===== config.mk =====
export PLATFORM = ihp-sg13g2
export DESIGN_NAME = xsr
export DESIGN_NICKNAME = d
export VERILOG_FILES = /design/src/rtl/xsr_pkg.sv /design/src/rtl/xs_brg.sv /design/src/rtl/xsr.sv
export SDC_FILE = /design/constraint.sdc
export NUM_CORES = 1
export LEC_CHECK = 0
export CAP_MARGIN = 20
export CORE_MARGIN = 35
export CORE_UTILIZATION = 60
export CTS_CLUSTER_SIZE = 7
export DETAILED_ROUTE_END_ITERATION = 16
export DONT_BUFFER_PORTS = 1
export GPL_TIMING_DRIVEN = 0
export PLACE_DENSITY = 0.82
export REMOVE_ABC_BUFFERS = 1
export SYNTH_ARGS = -nofsm -noshare
export SYNTH_HDL_FRONTEND = slang
export SYNTH_SLANG_ARGS = --single-unit

===== constraint.sdc =====
create_clock -name clk_i -period 2.26 [get_ports clk_i]
set_clock_uncertainty 0.05 [all_clocks]
set_input_delay 0.339 -clock clk_i [delete_from_list [all_inputs] [get_ports clk_i]]
set_output_delay 0.339 -clock clk_i [all_outputs]
set_load 0.01 [all_outputs]

===== src/rtl/xsr_pkg.sv =====
// Shared definitions for the xs serial pair (xst transmitter / xsr receiver).
// Holds the receiver state encoding and the bus-side widths.
package xsr_pkg;

    localparam int unsigned FRAME_W = 64;
    localparam int unsigned BAUD_W  = 16;
    localparam int unsigned BITS_W  = 6;

    typedef enum logic [1:0] {
        ST_IDLE   = 2'd0,
        ST_START  = 2'd1,
        ST_DATA   = 2'd2,
        ST_WAITHI = 2'd3
    } xs_state_t;

endpackage


===== src/rtl/xs_brg.sv =====
// Loadable baud down-counter with zero flag; shared by xst and xsr.
// Load wins over decrement, and decrement stops at zero.
module xs_brg
    import xsr_pkg::*;
(
    input  logic              clk_i,
    input  logic              reset_ni,
    input  logic              load_i,
    input  logic [BAUD_W-1:0] val_i,
    input  logic              dec_i,
    output logic [BAUD_W-1:0] cnt_o,
    output logic              zero_o
);

    logic [BAUD_W-1:0] cnt_q;

    always_ff @(posedge clk_i or negedge reset_ni) begin
        if (!reset_ni) begin
            cnt_q <= '0;
        end else if (load_i) begin
            cnt_q <= val_i;
        end else if (dec_i && (cnt_q != '0)) begin
            cnt_q <= cnt_q - BAUD_W'(1);
        end
    end

    assign cnt_o  = cnt_q;
    assign zero_o = (cnt_q == '0);

endmodule


===== src/rtl/xsr.sv =====
// Asynchronous serial receiver: mid-bit sampling of a bits_i-long frame, LSB
// (start bit) first, into a 64-bit holding register with full/ferr/overrun flags.
module xsr
    import xsr_pkg::*;
#(
    parameter int unsigned SYNC_STAGES = 2
) (
    input  logic               clk_i,
    input  logic               reset_ni,
    input  logic               rxd_i,
    input  logic [BITS_W-1:0]  bits_i,
    input  logic [BAUD_W-1:0]  rxbaud_i,
    input  logic               rxreg_re_i,
    output logic [FRAME_W-1:0] dat_o,
    output logic               full_o,
    output logic               ferr_o,
    output logic               overrun_o,
    output logic               idle_o,
    output logic [BAUD_W-1:0]  brg_o
);

    logic [SYNC_STAGES-1:0] sync_q;
    logic                   rxd;

    xs_state_t          state_q, state_d;
    logic [BITS_W-1:0]  len_q;
    logic [BAUD_W-1:0]  baud_q;
    logic [BITS_W-1:0]  cnt_q;
    logic [FRAME_W-1:0] shift_q;
    logic               done_q;
    logic               stop_q;

    logic               brg_load;
    logic [BAUD_W-1:0]  brg_val;
    logic               brg_dec;
    logic               brg_zero;
    logic               start_det;
    logic               sample_en;
    logic               frame_end;

    always_ff @(posedge clk_i or negedge reset_ni) begin
        if (!reset_ni) begin
            sync_q <= '1;
        end else begin
            sync_q <= {sync_q[SYNC_STAGES-2:0], rxd_i};
        end
    end

    assign rxd = sync_q[SYNC_STAGES-1];

    xs_brg u_brg (
        .clk_i    (clk_i),
        .reset_ni (reset_ni),
        .load_i   (brg_load),
        .val_i    (brg_val),
        .dec_i    (brg_dec),
        .cnt_o    (brg_o),
        .zero_o   (brg_zero)
    );

    always_ff @(posedge clk_i or negedge reset_ni) begin
        if (!reset_ni) begin
            state_q <= ST_IDLE;
        end else begin
            state_q <= state_d;
        end
    end

    always_comb begin
        state_d   = state_q;
        brg_load  = 1'b0;
        brg_val   = baud_q;
        brg_dec   = 1'b0;
        start_det = 1'b0;
        sample_en = 1'b0;
        frame_end = 1'b0;
        unique case (state_q)
            ST_IDLE: begin
                if (!rxd) begin
                    start_det = 1'b1;
                    brg_load  = 1'b1;
                    brg_val   = {1'b0, rxbaud_i[BAUD_W-1:1]};
                    state_d   = ST_START;
                end
            end
            ST_START: begin
                if (!brg_zero) begin
                    brg_dec = 1'b1;
                end else if (rxd) begin
                    state_d = ST_IDLE;
                end else begin
                    sample_en = 1'b1;
                    brg_load  = 1'b1;
                    state_d   = ST_DATA;
                end
            end
            ST_DATA: begin
                if (!brg_zero) begin
                    brg_dec = 1'b1;
                end else begin
                    sample_en = 1'b1;
                    brg_load  = 1'b1;
                    if (cnt_q == len_q - BITS_W'(1)) begin
                        frame_end = 1'b1;
                        state_d   = rxd ? ST_IDLE : ST_WAITHI;
                    end
                end
            end
            ST_WAITHI: begin
                if (rxd) begin
                    state_d = ST_IDLE;
                end
            end
            default: state_d = ST_IDLE;
        endcase
    end

    // Shift register is cleared on start detect so bits beyond a short frame read as 0.
    always_ff @(posedge clk_i or negedge reset_ni) begin
        if (!reset_ni) begin
            len_q   <= BITS_W'(2);
            baud_q  <= '0;
            cnt_q   <= '0;
            shift_q <= '0;
            done_q  <= 1'b0;
            stop_q  <= 1'b0;
        end else begin
            done_q <= frame_end;
            if (frame_end) begin
                stop_q <= rxd;
            end
            if (start_det) begin
                len_q   <= (bits_i < BITS_W'(2)) ? BITS_W'(2) : bits_i;
                baud_q  <= rxbaud_i;
                cnt_q   <= '0;
                shift_q <= '0;
            end else if (sample_en) begin
                shift_q[cnt_q] <= rxd;
                cnt_q          <= cnt_q + BITS_W'(1);
            end
        end
    end

    // A read in the completion cycle frees the slot for the new frame.
    always_ff @(posedge clk_i or negedge reset_ni) begin
        if (!reset_ni) begin
            dat_o     <= '0;
            full_o    <= 1'b0;
            ferr_o    <= 1'b0;
            overrun_o <= 1'b0;
        end else if (done_q) begin
            if (!full_o || rxreg_re_i) begin
                dat_o  <= shift_q;
                full_o <= 1'b1;
                ferr_o <= ~stop_q;
                if (rxreg_re_i) begin
                    overrun_o <= 1'b0;
                end
            end else begin
                overrun_o <= 1'b1;
            end
        end else if (rxreg_re_i) begin
            full_o    <= 1'b0;
            overrun_o <= 1'b0;
        end
    end

    assign idle_o = (state_q == ST_IDLE);

endmodule


== Word level (Yosys, flattened, before mapping) ==
Index checks and enable logic that the tools add are counted.
Storage, ports and cells
  input port bits: 26
  register bits: 181
  output and inout bits: 84
  logic and storage cells: 81
Operators by class
  magnitude comparators: 3
  mux-type cells: 37
  $add $sub $neg: 3
  eq/ne operators: 10
  reduce and logical (&&, ||, !) cells: 14
  bitwise gates (word level): 1
Operators by type and width (number)
  $mux 64: 2
  $bwmux 64: 1
  $mux 16: 4
  $mux 6: 3
  $logic_not 16->1: 1
  $mux 1: 16
  $reduce_bool 16->1: 1
  $sub 16x1->16 const B: 1
  $mux 2: 7
  $ne 2x2->1 const B: 5
  $pmux 2 s4: 1
  $lt 6x7->1 const B: 1
  $add 6x1->6 const B: 1
  $demux 1 s6: 1
  $eq 6x6->1: 1
  $ge 6x1->1 const B: 1
  $lt 6x2->1 const B: 1
  $reduce_bool 2->1: 3
  $sub 6x1->6 const B: 1
  $reduce_and 5->1: 1
  $eq 2x2->1 const B: 2
  $reduce_and 2->1: 2
  $pmux 1 s3: 1
  $eq 2x1->1 const B: 1
  8 further kinds: 9

== Longest topological paths before layout ==
Gate-level depths: netlist of run 1.
  word-level depth: 7
  depth in mapped cells: 9
  gate-level depth less buffers: 6

== By module ==
A second synthesis of run 1 with hierarchy kept.
Second synthesis, totals
  cell total of the unflattened synthesis: 809
  area, all modules: 15173.4 um^2
Modules (own cells, without submodules)
  xsr: times used 1, seq. area each 8083.2 um^2, area an instance 13342.9 um^2, cells an instance 685
  xs_brg: times used 1, seq. area each 783.8 um^2, area an instance 1830.5 um^2, cells an instance 124

== Worst setup path before layout of run 1 ==
No wires, ideal clock.
  path type: register -> register
  start point: reg u_brg.cnt_q[10] (netlist: u_brg.cnt_o[10])
  end point: reg u_brg.cnt_q[11] (netlist: u_brg.cnt_o[11])
  setup slack: 794 ps
  buffers on the path: 3
  required time: 2072 ps
  setup time: 138 ps
  arrival time: 1277 ps
  period minus slack after synthesis: 1466 ps
  cell stages (with the launch flop): 9
  cells stage by stage: dfrbpq_1 -> or4_1 -> buf_4 -> or3_1 -> buf_1 -> nor3_2 -> buf_2 -> a22oi_1 -> a221oi_1
On the way
  word-level cells in the longest chain between the ends: 5
  elaborated cells between the ends (all ways): 12
  classes of those cells: 1 x add/sub; 7 x mux; 4 x reduce/logical
RTL lines
  from (decl): line xs_brg.sv:15  | logic [BAUD_W-1:0] cnt_q;
  from (signal assigned): line xs_brg.sv:21  | cnt_q <= val_i;
  from (signal assigned): line xs_brg.sv:23  | cnt_q <= cnt_q - BAUD_W'(1);
  branches (longest 5 deep; another with $sub 16x1->16)
Several ways; the timed one is not identified. The select of a mux whose other input is x is not followed.
A chain may end at the register's enable or synchronous reset.

== Worst setup path after layout of run 1 ==
  start point: reg sync_q[1]
  end point: reg u_brg.cnt_q[4] (netlist: u_brg.cnt_o[4])
On the way
  word-level cells in the longest chain between the ends: 4
  elaborated cells between the ends (all ways): 7
  classes of those cells: 6 x mux; 1 x reduce/logical
RTL lines
  from (decl): line xsr.sv:22  | logic [SYNC_STAGES-1:0] sync_q;
  from (signal assigned): line xsr.sv:45  | sync_q <= {sync_q[SYNC_STAGES-2:0], rxd_i};
  $mux 1: line xsr.sv:79, xsr.sv:89
  $mux 1: line xsr.sv:87  | if (!brg_zero) begin
  $pmux 1 s3: line xsr.sv:77  | unique case (state_q)
  $mux 16 or $reduce_bool 2->1 (tied branches)
Several ways; a longest one is shown, not always the timed one.

==> impl.org, run 1 <==
** STA
- The worst path uses 92.8% of the clock period.
- The hold violation count in the final report came to 0.
- For the final routed database, the setup TNS stands at 0 ps.
- Unrepaired setup endpoints after global routing :: no
- Final Critical Period :: 2100 ps
- Worst slew margin :: 81.7%
- Final setup violating endpoints :: 0
- Setup slack on the critical path of the routed design comes to 162 ps.
- Count of final max-slew check failures :: 0
- Maximum clock frequency :: 477 MHz
- The max-fanout violation count came to 1.
- At the pin with the least slew margin, the transition time is 458 ps.

** Die
- Die area :: 0.0528 sq mm
- Number of standard-cell rows in the floorplan :: 41
- Tap insertion was completed with 0 tapcells.
- The initial utilization of the core area, before any placement, comes to 62.0%.
- Die width :: 230 um
- In this run the count of I/O pins placed on the die edge is 110.
- The floorplan step set the die height to 230 um.
- Area of the placeable core :: 0.0247 sq mm

** Logic synthesis
- Portion of the post-synthesis area used by sequential elements :: 57.9%
- Area share of the largest cell type after synthesis :: 57.9%
- Combined area of all synthesized cells :: 0.0153 sq mm
- The commonest cells after synthesis are 181 x sg13g2_dfrbpq_1, 133 x sg13g2_a21oi_1, 76 x sg13g2_o21ai_1.
- After synthesis the netlist holds a flip-flop and latch count of 181.
- Total of warnings raised by yosys :: 1
- Top-count cell post-synth :: sg13g2_dfrbpq_1
- Counting distinct cell types in the post-synthesis netlist gives 32.
- Dividing the synthesized area by the synthesized cell count gives 19.2 sq um.
- Area leader, netlist :: sg13g2_dfrbpq_1
- In the synthesized netlist, the number of instances is 797.
- For this run, the leading register cell type out of synthesis is sg13g2_dfrbpq_1.
- Largest cells by area after synthesis :: sg13g2_dfrbpq_1 58%, sg13g2_mux2_1 8.8%, sg13g2_a21oi_1 7.9%, sg13g2_o21ai_1 4.5%, sg13g2_buf_1 3.0%

** Run
- The tool flagged a number of max-cap violations equal to 0.

** Setup path
- Data required time at the worst endpoint :: 2460 ps
- Timing startpoint of the critical path :: sync_q[1]$_DFF_PN1_
- In this design, the critical path's most frequently occurring cell is sg13g2_buf_1.
- Worst setup SP type :: register
- The number of cells on the worst reg-to-reg path is 10.
- The critical path ends at u_brg.cnt_o[4]$_DFFE_PN0P_.
- CP cell instances :: buf_1 -> buf_2 -> inv_1 -> nor2_1 -> buf_1 -> buf_1 -> buf_1 -> a21oi_1 -> a221oi_1 -> a21o_1
- STA puts the critical path data arrival time at 2300 ps.
- The worst setup path is captured at a register.
- Source of the worst register-to-register timing path :: sync_q[1]$_DFF_PN1_
- CP max-delay cell :: sg13g2_buf_1
- Setup slack on the worst reg-to-reg path comes out at 160 ps.
- Count of cell instances traversed by the critical path :: 10
- In this run the worst path has a maximum fanout of 8.
- CP Class :: reg -> reg
- Terminus of the critical flop-to-flop path :: u_brg.cnt_o[4]$_DFFE_PN0P_
- Together, buffers and inverters on the worst path number 6.
- On the worst path, the slowest cell contributes a delay of 220 ps.
- On the critical path the largest part of the delay comes from buffers and inverters.

** Placement
- Before CTS, the worst setup slack after placement is -219 ps.
- In this run the cell area measured after placement is 0.0153 sq mm.
- Number of buffer cells added on primary ports :: 0
- Final GP Congestion :: 0.539
- The wire-length estimate of the detail-placed layout is 23,900 um.

** Cells and area
- With fillers left out, the area of the finished cells amounts to 0.0169 sq mm.
- Summing all multi-input logic gate instances after layout gives 0.00572 sq mm.
- Layout overhead on the synthesized area :: 10.5%
- At the end of the flow, the number of nets in the layout was 878.
- For this run, the share of the core covered by cells in the final layout is 68.6%.
- In the final layout, the share of cells above drive strength 1 is 8.36%.
- Final-layout fill cell count :: 1,044
- Register area :: 0.00887 sq mm
- 0 antenna diodes ended up in the layout.

** CTS
- Number of clock sinks :: 181
- Clock-pin slew was measured on the worst setup and hold paths at 30 ps.
- CTS built an H-tree with a depth of 5.
- Master cell of the clock root buffer :: sg13g2_buf_8
- Buffer levels on the longest clock path :: 3
- The clock reaches the later pin of the worst-skew pair after 380 ps.
- Inserted Clock Buffers :: 49
- TritonCTS built the clock tree.

** Worst hold path
- The worst hold path belongs to the class in -> reg.
- Number of stages on the worst hold path :: 2

** Global route
- The number of antenna violations at the first check in global routing came to 0.
- The first global-routing pass estimated 48,900 um of wire.
- For this run the aggregate overflow at the end of global routing stands at 0.
- Maximum number of pins on one net before global-route repair :: 182
- Vias in the first global route :: 6,541
- For this run, the total global-route usage over all layers was measured as 8.11%.

** Detailed routing
- Metal4 wire len :: 2600 um
- The detailed router put a total of 15,500 um of wire on Metal2.
- Summing over every cut layer, the via total after detailed routing is 6,673.
- The first detailed-routing pass ran for 5 iterations.
- After detailed routing, the total wire length is 32,900 um.
- Routed wl Metal3 :: 14,700 um
- Dividing the detail-routed via count by the number of cells gives 7.75.
- Antenna Nets Post-Route :: 0
- Number of DRC violations after detailed routing :: 0
- Starting DRC count in detailed routing :: 520
- After detailed routing, the average wire length per cell comes to 38.2 um.

** Power
- IR analysis of the VDD net gives a maximum drop of 5.39 mV.
- The design draws 8.18 mW.
- Power density over the cells :: 483 mW/mm^2
- For this design the static power due to leakage is 613 nW.

** Status
- The flow ran to the end, but the final reports show violations.
- The checks that failed: max-fanout violations.
==> through the flow <==
stage / hold slack [ps] / cells
after floorplan: 134 / 720
after global placement: 136 / 720
after detailed placement: 138 / 797
after CTS: 5.05 / 859
after global routing: 9.65 / 861
final: 25.6 / 861
==> registers in the layout (all words and copies together), names as in the netlist <==
register and flops:
cnt_q 6, ferr_o 1, state_q 2, u_brg.cnt_o 16, full_o 1, overrun_o 1
dat_o 64, stop_q 1, shift_q 64, sync_q 2, done_q 1, len_q 6
baud_q 16
==> how the worst min path moves through the flow <==
stage,slack [ps],to,from
CTS,5,len_q[2]$_DFFE_PN0P_,bits_i[2]
global placement,140,sync_q[1]$_DFF_PN1_,sync_q[0]$_DFF_PN1_
finish,30,baud_q[3]$_DFFE_PN0P_,rxbaud_i[3]
floorplan,130,sync_q[1]$_DFF_PN1_,sync_q[0]$_DFF_PN1_
detailed placement,140,sync_q[1]$_DFF_PN1_,sync_q[0]$_DFF_PN1_
global route,10,baud_q[8]$_DFFE_PN0P_,rxbaud_i[8]
==> area by class of cell <==
| cell class | instances | share of cell area (%) |
|---|---|---|
| Multi-Input combinational cell | 514 | 33.7 |
| Clock buffer | 49 | 8.88 |
| Inverter | 25 | 0.814 |
| Clock inverter | 11 | 0.354 |
| Sequential cell | 181 | 52.4 |
| Timing Repair Buffer | 81 | 3.85 |
==> layout by cell type, fill, tap and decap left out <==
cell type,instances
sg13g2_nand3b_1,3
sg13g2_nor3_2,2
sg13g2_nand2_2,1
sg13g2_xnor2_1,4
sg13g2_xor2_1,3
sg13g2_nand3_1,21
sg13g2_a21oi_1,133
sg13g2_a22oi_1,11
sg13g2_or4_1,4
sg13g2_nand2_1,33
sg13g2_a21o_1,13
sg13g2_o21ai_1,76
sg13g2_mux2_1,74
sg13g2_dfrbpq_2,1
sg13g2_or3_1,7
sg13g2_buf_2,8
sg13g2_and2_1,9
sg13g2_a221oi_1,28
sg13g2_nor4_1,8
sg13g2_or2_1,5
sg13g2_nor2b_1,9
sg13g2_inv_2,1
sg13g2_buf_16,16
sg13g2_nor4_2,6
sg13g2_inv_1,35
sg13g2_nor2_1,22
sg13g2_and4_1,4
sg13g2_dfrbpq_1,180
sg13g2_dlygate4sd3_1,3
sg13g2_buf_4,3
sg13g2_nand2b_1,12
sg13g2_nand4_1,9
sg13g2_buf_1,67
sg13g2_buf_8,33
sg13g2_nor3_1,11
sg13g2_nor2_2,1
sg13g2_and3_1,5
==> worst register-to-register path, stage delays in order, from the launching register on <==
cell	delay [ps]
sg13g2_dfrbpq_1	210
sg13g2_buf_1	180
sg13g2_buf_2	180
sg13g2_inv_1	160
sg13g2_nor2_1	170
sg13g2_buf_1	220
sg13g2_buf_1	220
sg13g2_buf_1	220
sg13g2_a21oi_1	110
sg13g2_a221oi_1	160
sg13g2_a21o_1	100
==> power breakdown <==
group          internal [mW]  total, mW  switching [mW]
combinational          0.142      0.322           0.180
clock                   2.11       3.14            1.02
sequential              4.54       4.72           0.179
==> cells by family (layout without fill, tap and decap cells) <==
logic type      count (synthesis)  in the layout  synth area share, %
simple gates                  172            172                 11.0
mux                            74             74                 8.76
buf+inv                       102            166                 4.83
xor+xnor                        7              7                0.663
compound gates                261            261                 16.9
flops                         181            181                 57.9
==> repair_timing <==
item / in CTS / in global routing
setup buffers: 0 / 1
hold endpoints to repair: 2 / 1
endpoints found under the setup margin: 16 / 15
hold buffers: 2 / 1
pin swaps: 0 / 0
resized for setup: 6 / 8
==> per-layer routing <==
layer / track usage, % / up-vias / part of all wire, %
Metal2: 19.8 / 3132 / 47
Metal4: 0.487 / 15 / 7.9
Metal3: 12.9 / 390 / 45
Metal5: 0 / - / 0.22
Metal1: - / 3136 / -
Power figures use the tool's default switching activity.
==> run 2, diff against run 1 <==
- MAX_ROUTING_LAYER: default -> Metal4
- REMOVE_ABC_BUFFERS: 1 -> default
==> impl.org, run 2 (synthesized netlist as in run 1, its figures left out) <==
** Die
- The height of the die came to 230 um (unchanged).
- Tapcell Cnt :: 0 (unchanged)
- The standard cell core area is 0.0247 sq mm (unchanged).
- Number of standard-cell rows in the floorplan :: 41 (unchanged)
- The area enclosed by the die boundary is 0.0528 sq mm (unchanged).
- Initial core utilization :: 62.0% (unchanged)
- Die width :: 230 um (unchanged)
- I/O pin count :: 110 (unchanged)

** Detailed routing
- After detailed routing, no signal wire sits above Metal4.
- Starting DRC count in detailed routing :: 703 (+35%)
- Number of DRC violations after detailed routing :: 0 (unchanged)
- Antenna Nets Post-Route :: 0 (unchanged)
- The routed wire length is 35,700 um (+8.6%).
- WL/cell :: 39.1 um (+2.4%)
- Metal4 wire len :: 2400 um (-7.4%)
- The vias after detailed routing came to 6,986 (+4.7%).
- Per-cell via count in the routed design :: 7.65 (-1.3%)
- The Metal2 wire length is 17,100 um (+9.9%).
- The Metal3 wirelength from detailed routing is 16,300 um (+10%).
- The number of search-and-repair iterations in the first detailed-routing pass came to 5 (unchanged).

** Cells and area
- Leaving out fill and tap cells, the most frequent cell in the layout is sg13g2_dfrbpq_1.
- The filler cell count in the final layout is 1,015 (-2.8%).
- The fraction of layout instances using a drive strength above 1 is 7.89% (-0.48 points).
- Most frequent cells in the layout :: 181 x sg13g2_dfrbpq_1, 133 x sg13g2_a21oi_1, 117 x sg13g2_buf_1, 76 x sg13g2_o21ai_1, 74 x sg13g2_mux2_1
- Register area :: 0.00887 sq mm (about the same)
- Largest registers in the final layout :: dat_o: 64 flops, shift_q: 64 flops
- The final core utilization came to 70.1% (+1.6 points).
- The number of inserted diodes came to 0 (unchanged).
- The footprint of the multi-input gates is 0.00572 sq mm (unchanged).
- Layout overhead on the synthesized area :: 13.0%
- The number of nets at the end of the flow came to 930 (+5.9%).

** Setup path
- Data required time at the worst endpoint :: 1870 ps (-590 ps)
- Worst setup SP type :: register
- Top fanout value on the critical path :: 8 (unchanged)
- Crit path capture type :: output pin
- The critical path is of the reg -> out type.
- The signal arrival time at the worst endpoint was 1760 ps (-540 ps).

** STA
- Setup repair after global routing left no endpoint under its margin.
- The number of max-slew violations in the final report came to 0 (unchanged).
- Worst slew margin :: 83.2% (+1.5 points)
- Worst Slack Setup Final :: 108 ps (-54.4 ps)
- Final Critical Period :: 2150 ps (+54.4 ps)
- Hold Vio Cnt, Final :: 0 (unchanged)
- The achievable frequency came to 465 MHz (-2.5%).
- The max-fanout violation count is 1 (unchanged).
- The final setup violation count is 0 (unchanged).
- The setup TNS was 0 ps (unchanged).
- Actual slew at the worst max-slew pin :: 420 ps (-38.1 ps)
- Post-route fraction of the period consumed by the critical path :: 95.2% (+2.4 points)

** Placement
- Final GP Congestion :: 0.672 (+25%)
- The half-perimeter wire length after placement came to 25,700 um (+7.7%).
- The worst slack at placement is 214 ps (+433 ps).
- The number of I/O port buffers was 0 (unchanged).

** Status
- The checks that failed: max-fanout violations.
- The run finished, with violations left.

** Worst hold path
- Class of the tightest hold or removal check :: in -> reg

** Logic synthesis
- Post-Syn Nets :: 823

** Global route
- The via count of the first global-routing pass was 6,962 (+6.4%).
- The maximum number of pins on one net before global-route repair was 182 (unchanged).
- The remaining global-route overflow is 0 (unchanged).
- Global-route usage over all layers :: 12.4% (+4.3 points)
- The wire length of the first global-routing pass is 53,700 um (+9.9%).
- The number of antenna violations at the first check in global routing was 0 (unchanged).

** CTS
- TritonCTS clock tree :: done
- The register clock-pin slew on the reported worst setup and hold paths was 30 ps (about the same).
- The post-CTS resize count was 0 (-6).
- Master cell of the clock root buffer :: sg13g2_buf_8
- Number of clock sinks :: 181 (unchanged)
- The maximum count of clock buffers along a single path came to 3 (unchanged).
- Inserted Clock Buffers :: 49 (unchanged)
- Skew-Pair Late Insertion Delay :: 370 ps (about the same)
- The H-tree level count came to 5 (unchanged).

** Power
- The power per cell area was 476 mW/mm^2 (-1.5%).
- The cell leakage power came to 596 nW (-2.8%).
- VDD IR max :: 5.19 mV (-3.7%)

** Run
- The max-capacitance violation count was 0 (unchanged).
[run 2: cell types whose count changed in the layout (fill, tap and decap cells not counted), sizes merged]
cell,previous run,this run
buf,127,179
[run 2: area by class of cell]
| cell class | instances | area share, % |
|---|---|---|
| Timing Repair Buffer | 56 | 2.50 |
| Inverter | 25 | 0.786 |
| Buffer | 77 | 3.49 |
| Multi-Input combinational cell | 514 | 33.0 |
| Sequential cell | 181 | 51.2 |
| Clock buffer | 49 | 8.68 |
| Clock inverter | 11 | 0.346 |
[run 2: metal layers]
metal | global-route usage [%] | vias to the layer above
Metal5 | - | -
Metal4 | 0.470 | 0
Metal3 | 14.4 | 374
Metal2 | 21.8 | 3347
Metal1 | - | 3265
[run 2: stage by stage]
stage | hold slack, ps | instances | total power, mW | cell area [sq um]
after CTS | 10.2 | 913 | 8.24 | 17300
final | 34.4 | 913 | 8.24 | 17300
after detailed placement | 134 | 850 | 5.12 | 15700
after global routing | 20.1 | 913 | 8.45 | 17300
after floorplan | 134 | 797 | 4.97 | 15300
after global placement | 135 | 797 | 5.08 | 15300
[run 2: worst paths after layout]
path	slack [ps]	cells after the start	startpoint	end
min in group asynchronous	60	0	reset_ni	dat_o[4]$_DFFE_PN0P_
hold reg to reg	140	0	sync_q[0]$_DFF_PN1_	sync_q[1]$_DFF_PN1_
setup / recovery	110	8	state_q[0]$_DFFE_PN0P_	idle_o
max in group asynchronous	2010	0	reset_ni	dat_o[37]$_DFFE_PN0P_
hold / removal	30	2	bits_i[2]	len_q[2]$_DFFE_PN0P_
setup reg to reg	140	11	sync_q[1]$_DFF_PN1_	len_q[2]$_DFFE_PN0P_
[run 2: where the power goes]
group | internal [mW] | total (mW) | switching, mW
Sequential | 4.54 | 4.71 | 0.169
Clock | 2.11 | 3.14 | 1.03
Combinational | 0.173 | 0.384 | 0.211
Total | 6.83 | 8.24 | 1.41
[run 2: repair_timing]
action	CTS	global route
hold buffers	3	0
endpoints found under the hold margin	3	0
setup buffers	0	0
[run 2: critical path, stage by stage (launching register included)]
cell	delay, ps
sg13g2_dfrbpq_1	170
sg13g2_buf_2	110
sg13g2_or2_1	120
sg13g2_buf_1	130
sg13g2_inv_1	100
sg13g2_buf_1	140
sg13g2_buf_1	220
sg13g2_buf_1	170
sg13g2_buf_1	250
==> run 3, diff against run 2 <==
- PLACE_DENSITY: 0.82 -> 0.85
- clock period: 2.26 -> 2.35 ns (I/O delays scaled with it)
==> impl.org, run 3 (synthesized netlist as in run 1, its figures left out) <==
** Setup path
- Top Family by Delay on Critical Path :: buffers and inverters
- The count of buffering cells on the critical path with inverters included came to 9 (+2).
- STA classifies the critical path startpoint as a register.
- CP Class :: reg -> reg
- Cell mode on critical path :: sg13g2_buf_1
- Largest stage delay on the critical path :: 230 ps (-20 ps)
- The critical path data required time was 2540 ps (+670 ps).
- CP cell instances :: buf_1 -> buf_1 -> inv_1 -> nor2_1 -> buf_2 -> buf_1 -> buf_1 -> buf_1 -> buf_1 -> buf_1 -> o21ai_1
- Arrival time reported for the critical path endpoint :: 2350 ps (+590 ps)
- Top fanout value on the critical path :: 8 (unchanged)
- Crit path capture type :: register
- CP max-delay cell :: sg13g2_buf_1

** Cells and area
- In the layout the commonest cells are 181 x sg13g2_dfrbpq_1, 133 x sg13g2_a21oi_1, 117 x sg13g2_buf_1, 76 x sg13g2_o21ai_1, 74 x sg13g2_mux2_1.
- The number of inserted diodes came to 0 (unchanged).
- The area growth from synthesis to final layout is 12.9% (about the same).
- The filler cell count in the final layout came to 983 (-3.2%).
- Area of combinational cells with multiple inputs :: 0.00572 sq mm (unchanged)
- Most common cell after layout, fill and taps aside :: sg13g2_dfrbpq_1
- Count of placed standard cells in the final layout, fillers left out :: 912 (-0.11%)
- The number of nets at the end of the flow was 929 (-0.11%).
- The largest registers in the layout are dat_o: 64 flops, shift_q: 64 flops.
- The fraction of layout instances using a drive strength above 1 came to 7.89% (+0.0086 points).
- Register area :: 0.00887 sq mm (unchanged)

** Global route
- Global-route usage over all layers :: 12.0% (-0.38 points)
- The Metal2 track demand over resource in global routing is 20.7% (-1.2 points).
- The via count of the first global-routing pass was 6,776 (-2.7%).
- The wire length of the first global-routing pass came to 52,000 um (-3.1%).
- Number of antenna violations at the first check in global routing :: 0 (unchanged)
- Overflow left after global routing :: 0 (unchanged)
- Most Used Layer, Global Route :: Metal2
- Routing usage on Metal3 :: 14.2% (-0.18 points)
- The global-route track usage on Metal4 came to 0.635% (+0.17 points).
- The maximum number of pins on one net before global-route repair was 182 (unchanged).

** Run
- The max-capacitance violation count was 0 (unchanged).

** Status
- Violations in the final reports :: max-fanout violations
- Result of the run :: finished, violations left

** Detailed routing
- The vias after detailed routing is 7,014 (+0.40%).
- The remaining antenna violation count is 0 (unchanged).
- The number of search-and-repair iterations in the first detailed-routing pass came to 5 (unchanged).
- The routed wire length is 34,900 um (-2.2%).
- The violation count after the first detailed-routing iteration was 682 (-3.0%).
- The count of unresolved DRC violations after routing was 0 (unchanged).
- The via density per instance was 7.69 (+0.51%).
- WL/cell :: 38.3 um (-2.1%)

** CTS
- The number of buffers added by the clock tree synthesis step came to 49 (unchanged).
- The clock sink count came to 181 (unchanged).
- Skew-Pair Late Insertion Delay :: 390 ps (+20 ps)
- The cell sitting at the root of the clock tree is a sg13g2_buf_8.
- TritonCTS built the clock tree.
- Number of resized instances in the post-cts repair step :: 0 (unchanged)
- The H-tree level count is 5 (unchanged).
- The register clock-pin slew on the reported worst setup and hold paths was 30 ps (about the same).
- Buffer levels on the longest clock path :: 3 (unchanged)

** Placement
- Setup WS pre-CTS :: 272 ps (+57.8 ps)
- The placer's final routability congestion estimate is 0.661 (-1.6%).
- Total instance count after detailed placement :: 850 (unchanged)
- Estimated wirelength of the detail-placed design :: 25,600 um (-0.28%)
- The number of I/O port buffers came to 0 (unchanged).

** Worst hold path
- The path class of the tightest hold or removal check is in -> reg.

** Logic synthesis
- Post-Syn Nets :: 823 (unchanged)

** Power
- The power dissipated by switching net loads is 1.34 mW (-4.8%).
- The share of total power in combinational logic came to 4.6% (about the same).
- The power per cell area is 457 mW/mm^2 (-3.9%).
- The internal cell power was 6.57 mW (-3.8%).
- VDD IR max :: 7.54 mV (+45%)
- The total chip power came to 7.91 mW (-4.0%).
- Switching portion of total power :: 16.9% (-0.14 points)
- The cell leakage power is 602 nW (+1.1%).
- Clock share of power :: 38.1% (about the same)
- The sequential fraction of design power came to 57.3% (about the same).

** STA
- After layout, the minimum clock period comes to 2160 ps.
- The number of max-slew violations in the final report is 0 (unchanged).
- Worst Slack Setup Final :: 190 ps (+82.4 ps)
- The setup TNS came to 0 ps (unchanged).
- Number of max-fanout violations in the final report :: 1 (unchanged)
- Derived from the worst setup path, the maximum achievable clock frequency is 463 MHz.
- Of the available clock period, the critical path in the final layout requires 91.9%.
- The headroom to the max-slew limit came to 83.8% (+0.60 points).
- Hold Vio Cnt, Final :: 0 (unchanged)
- Final setup violating endpoints :: 0 (unchanged)
- Unrepaired setup endpoints after global routing :: no
- The pin slew with the least headroom to its limit was 405 ps (-14.9 ps).

** Die
- Number of standard-cell rows in the floorplan :: 41 (unchanged)
- I/O pin count :: 110 (unchanged)
- Area of the placeable core :: 0.0247 sq mm (unchanged)
- The die outline width came to 230 um (unchanged).
- The initial standard-cell utilization of the core is 62.0% (unchanged).
- The area enclosed by the die boundary was 0.0528 sq mm (unchanged).
- The tap cell instance count came to 0 (unchanged).
- Y dimension of the die :: 230 um (unchanged)
## run 3: final timing paths
path,start,to,slack (ps),cells past startpoint
min in group asynchronous,reset_ni,full_o$_DFFE_PN0P_,80,0
setup reg to reg,sync_q[1]$_DFF_PN1_,baud_q[13]$_DFFE_PN0P_,190,11
setup / recovery,sync_q[1]$_DFF_PN1_,baud_q[13]$_DFFE_PN0P_,190,11
hold / removal,bits_i[4],len_q[4]$_DFFE_PN0P_,40,2
max in group asynchronous,reset_ni,u_brg.cnt_o[7]$_DFFE_PN0P_,1990,0
hold reg to reg,sync_q[0]$_DFF_PN1_,sync_q[1]$_DFF_PN1_,140,0
## run 3: metal layers
layer,routed length (um),vias to the layer above
Metal1,-,3247
Metal2,16400,3336
Metal3,16100,431
Metal4,2460,0
Metal5,0,-
## run 3: through the flow
stage | area (sq um) | utilization [%] | hold WS [ps]
2_1_floorplan | 15300 | - | 134
3_3_place_gp | 15300 | 62.0 | 134
3_5_place_dp | 15700 | 63.6 | 134
4_1_cts | 17300 | 70.1 | 13.9
5_1_grt | 17300 | 70.1 | 43.7
6_report | 17300 | 70.1 | 35.7
## run 3: layout make-up
| cell class | count | share of cell area, % |
|---|---|---|
| sequential | 181 | 51.2 |
| multi-input combinational | 514 | 33.0 |
| clock buffer | 49 | 8.69 |
| buffer | 77 | 3.49 |
| timing repair buffer | 55 | 2.41 |
| inverter | 25 | 0.786 |
| clock inverter | 11 | 0.346 |
## run 3: timing repair
action                     CTS  global route
setup endpoints to repair    0             0
setup buffers                0             0
hold endpoints to repair     2             0
hold buffers                 2             0
## run 3: power groups by stage
stage | sequential, mW | combinational (mW) | clock, mW
after floorplan | 4.50 | 0.279 | 0
after global placement | 4.56 | 0.328 | 0
after detailed placement | 4.57 | 0.350 | 0
after CTS | 4.54 | 0.357 | 3.01
after global routing | 4.55 | 0.393 | 3.17
final | 4.53 | 0.366 | 3.01
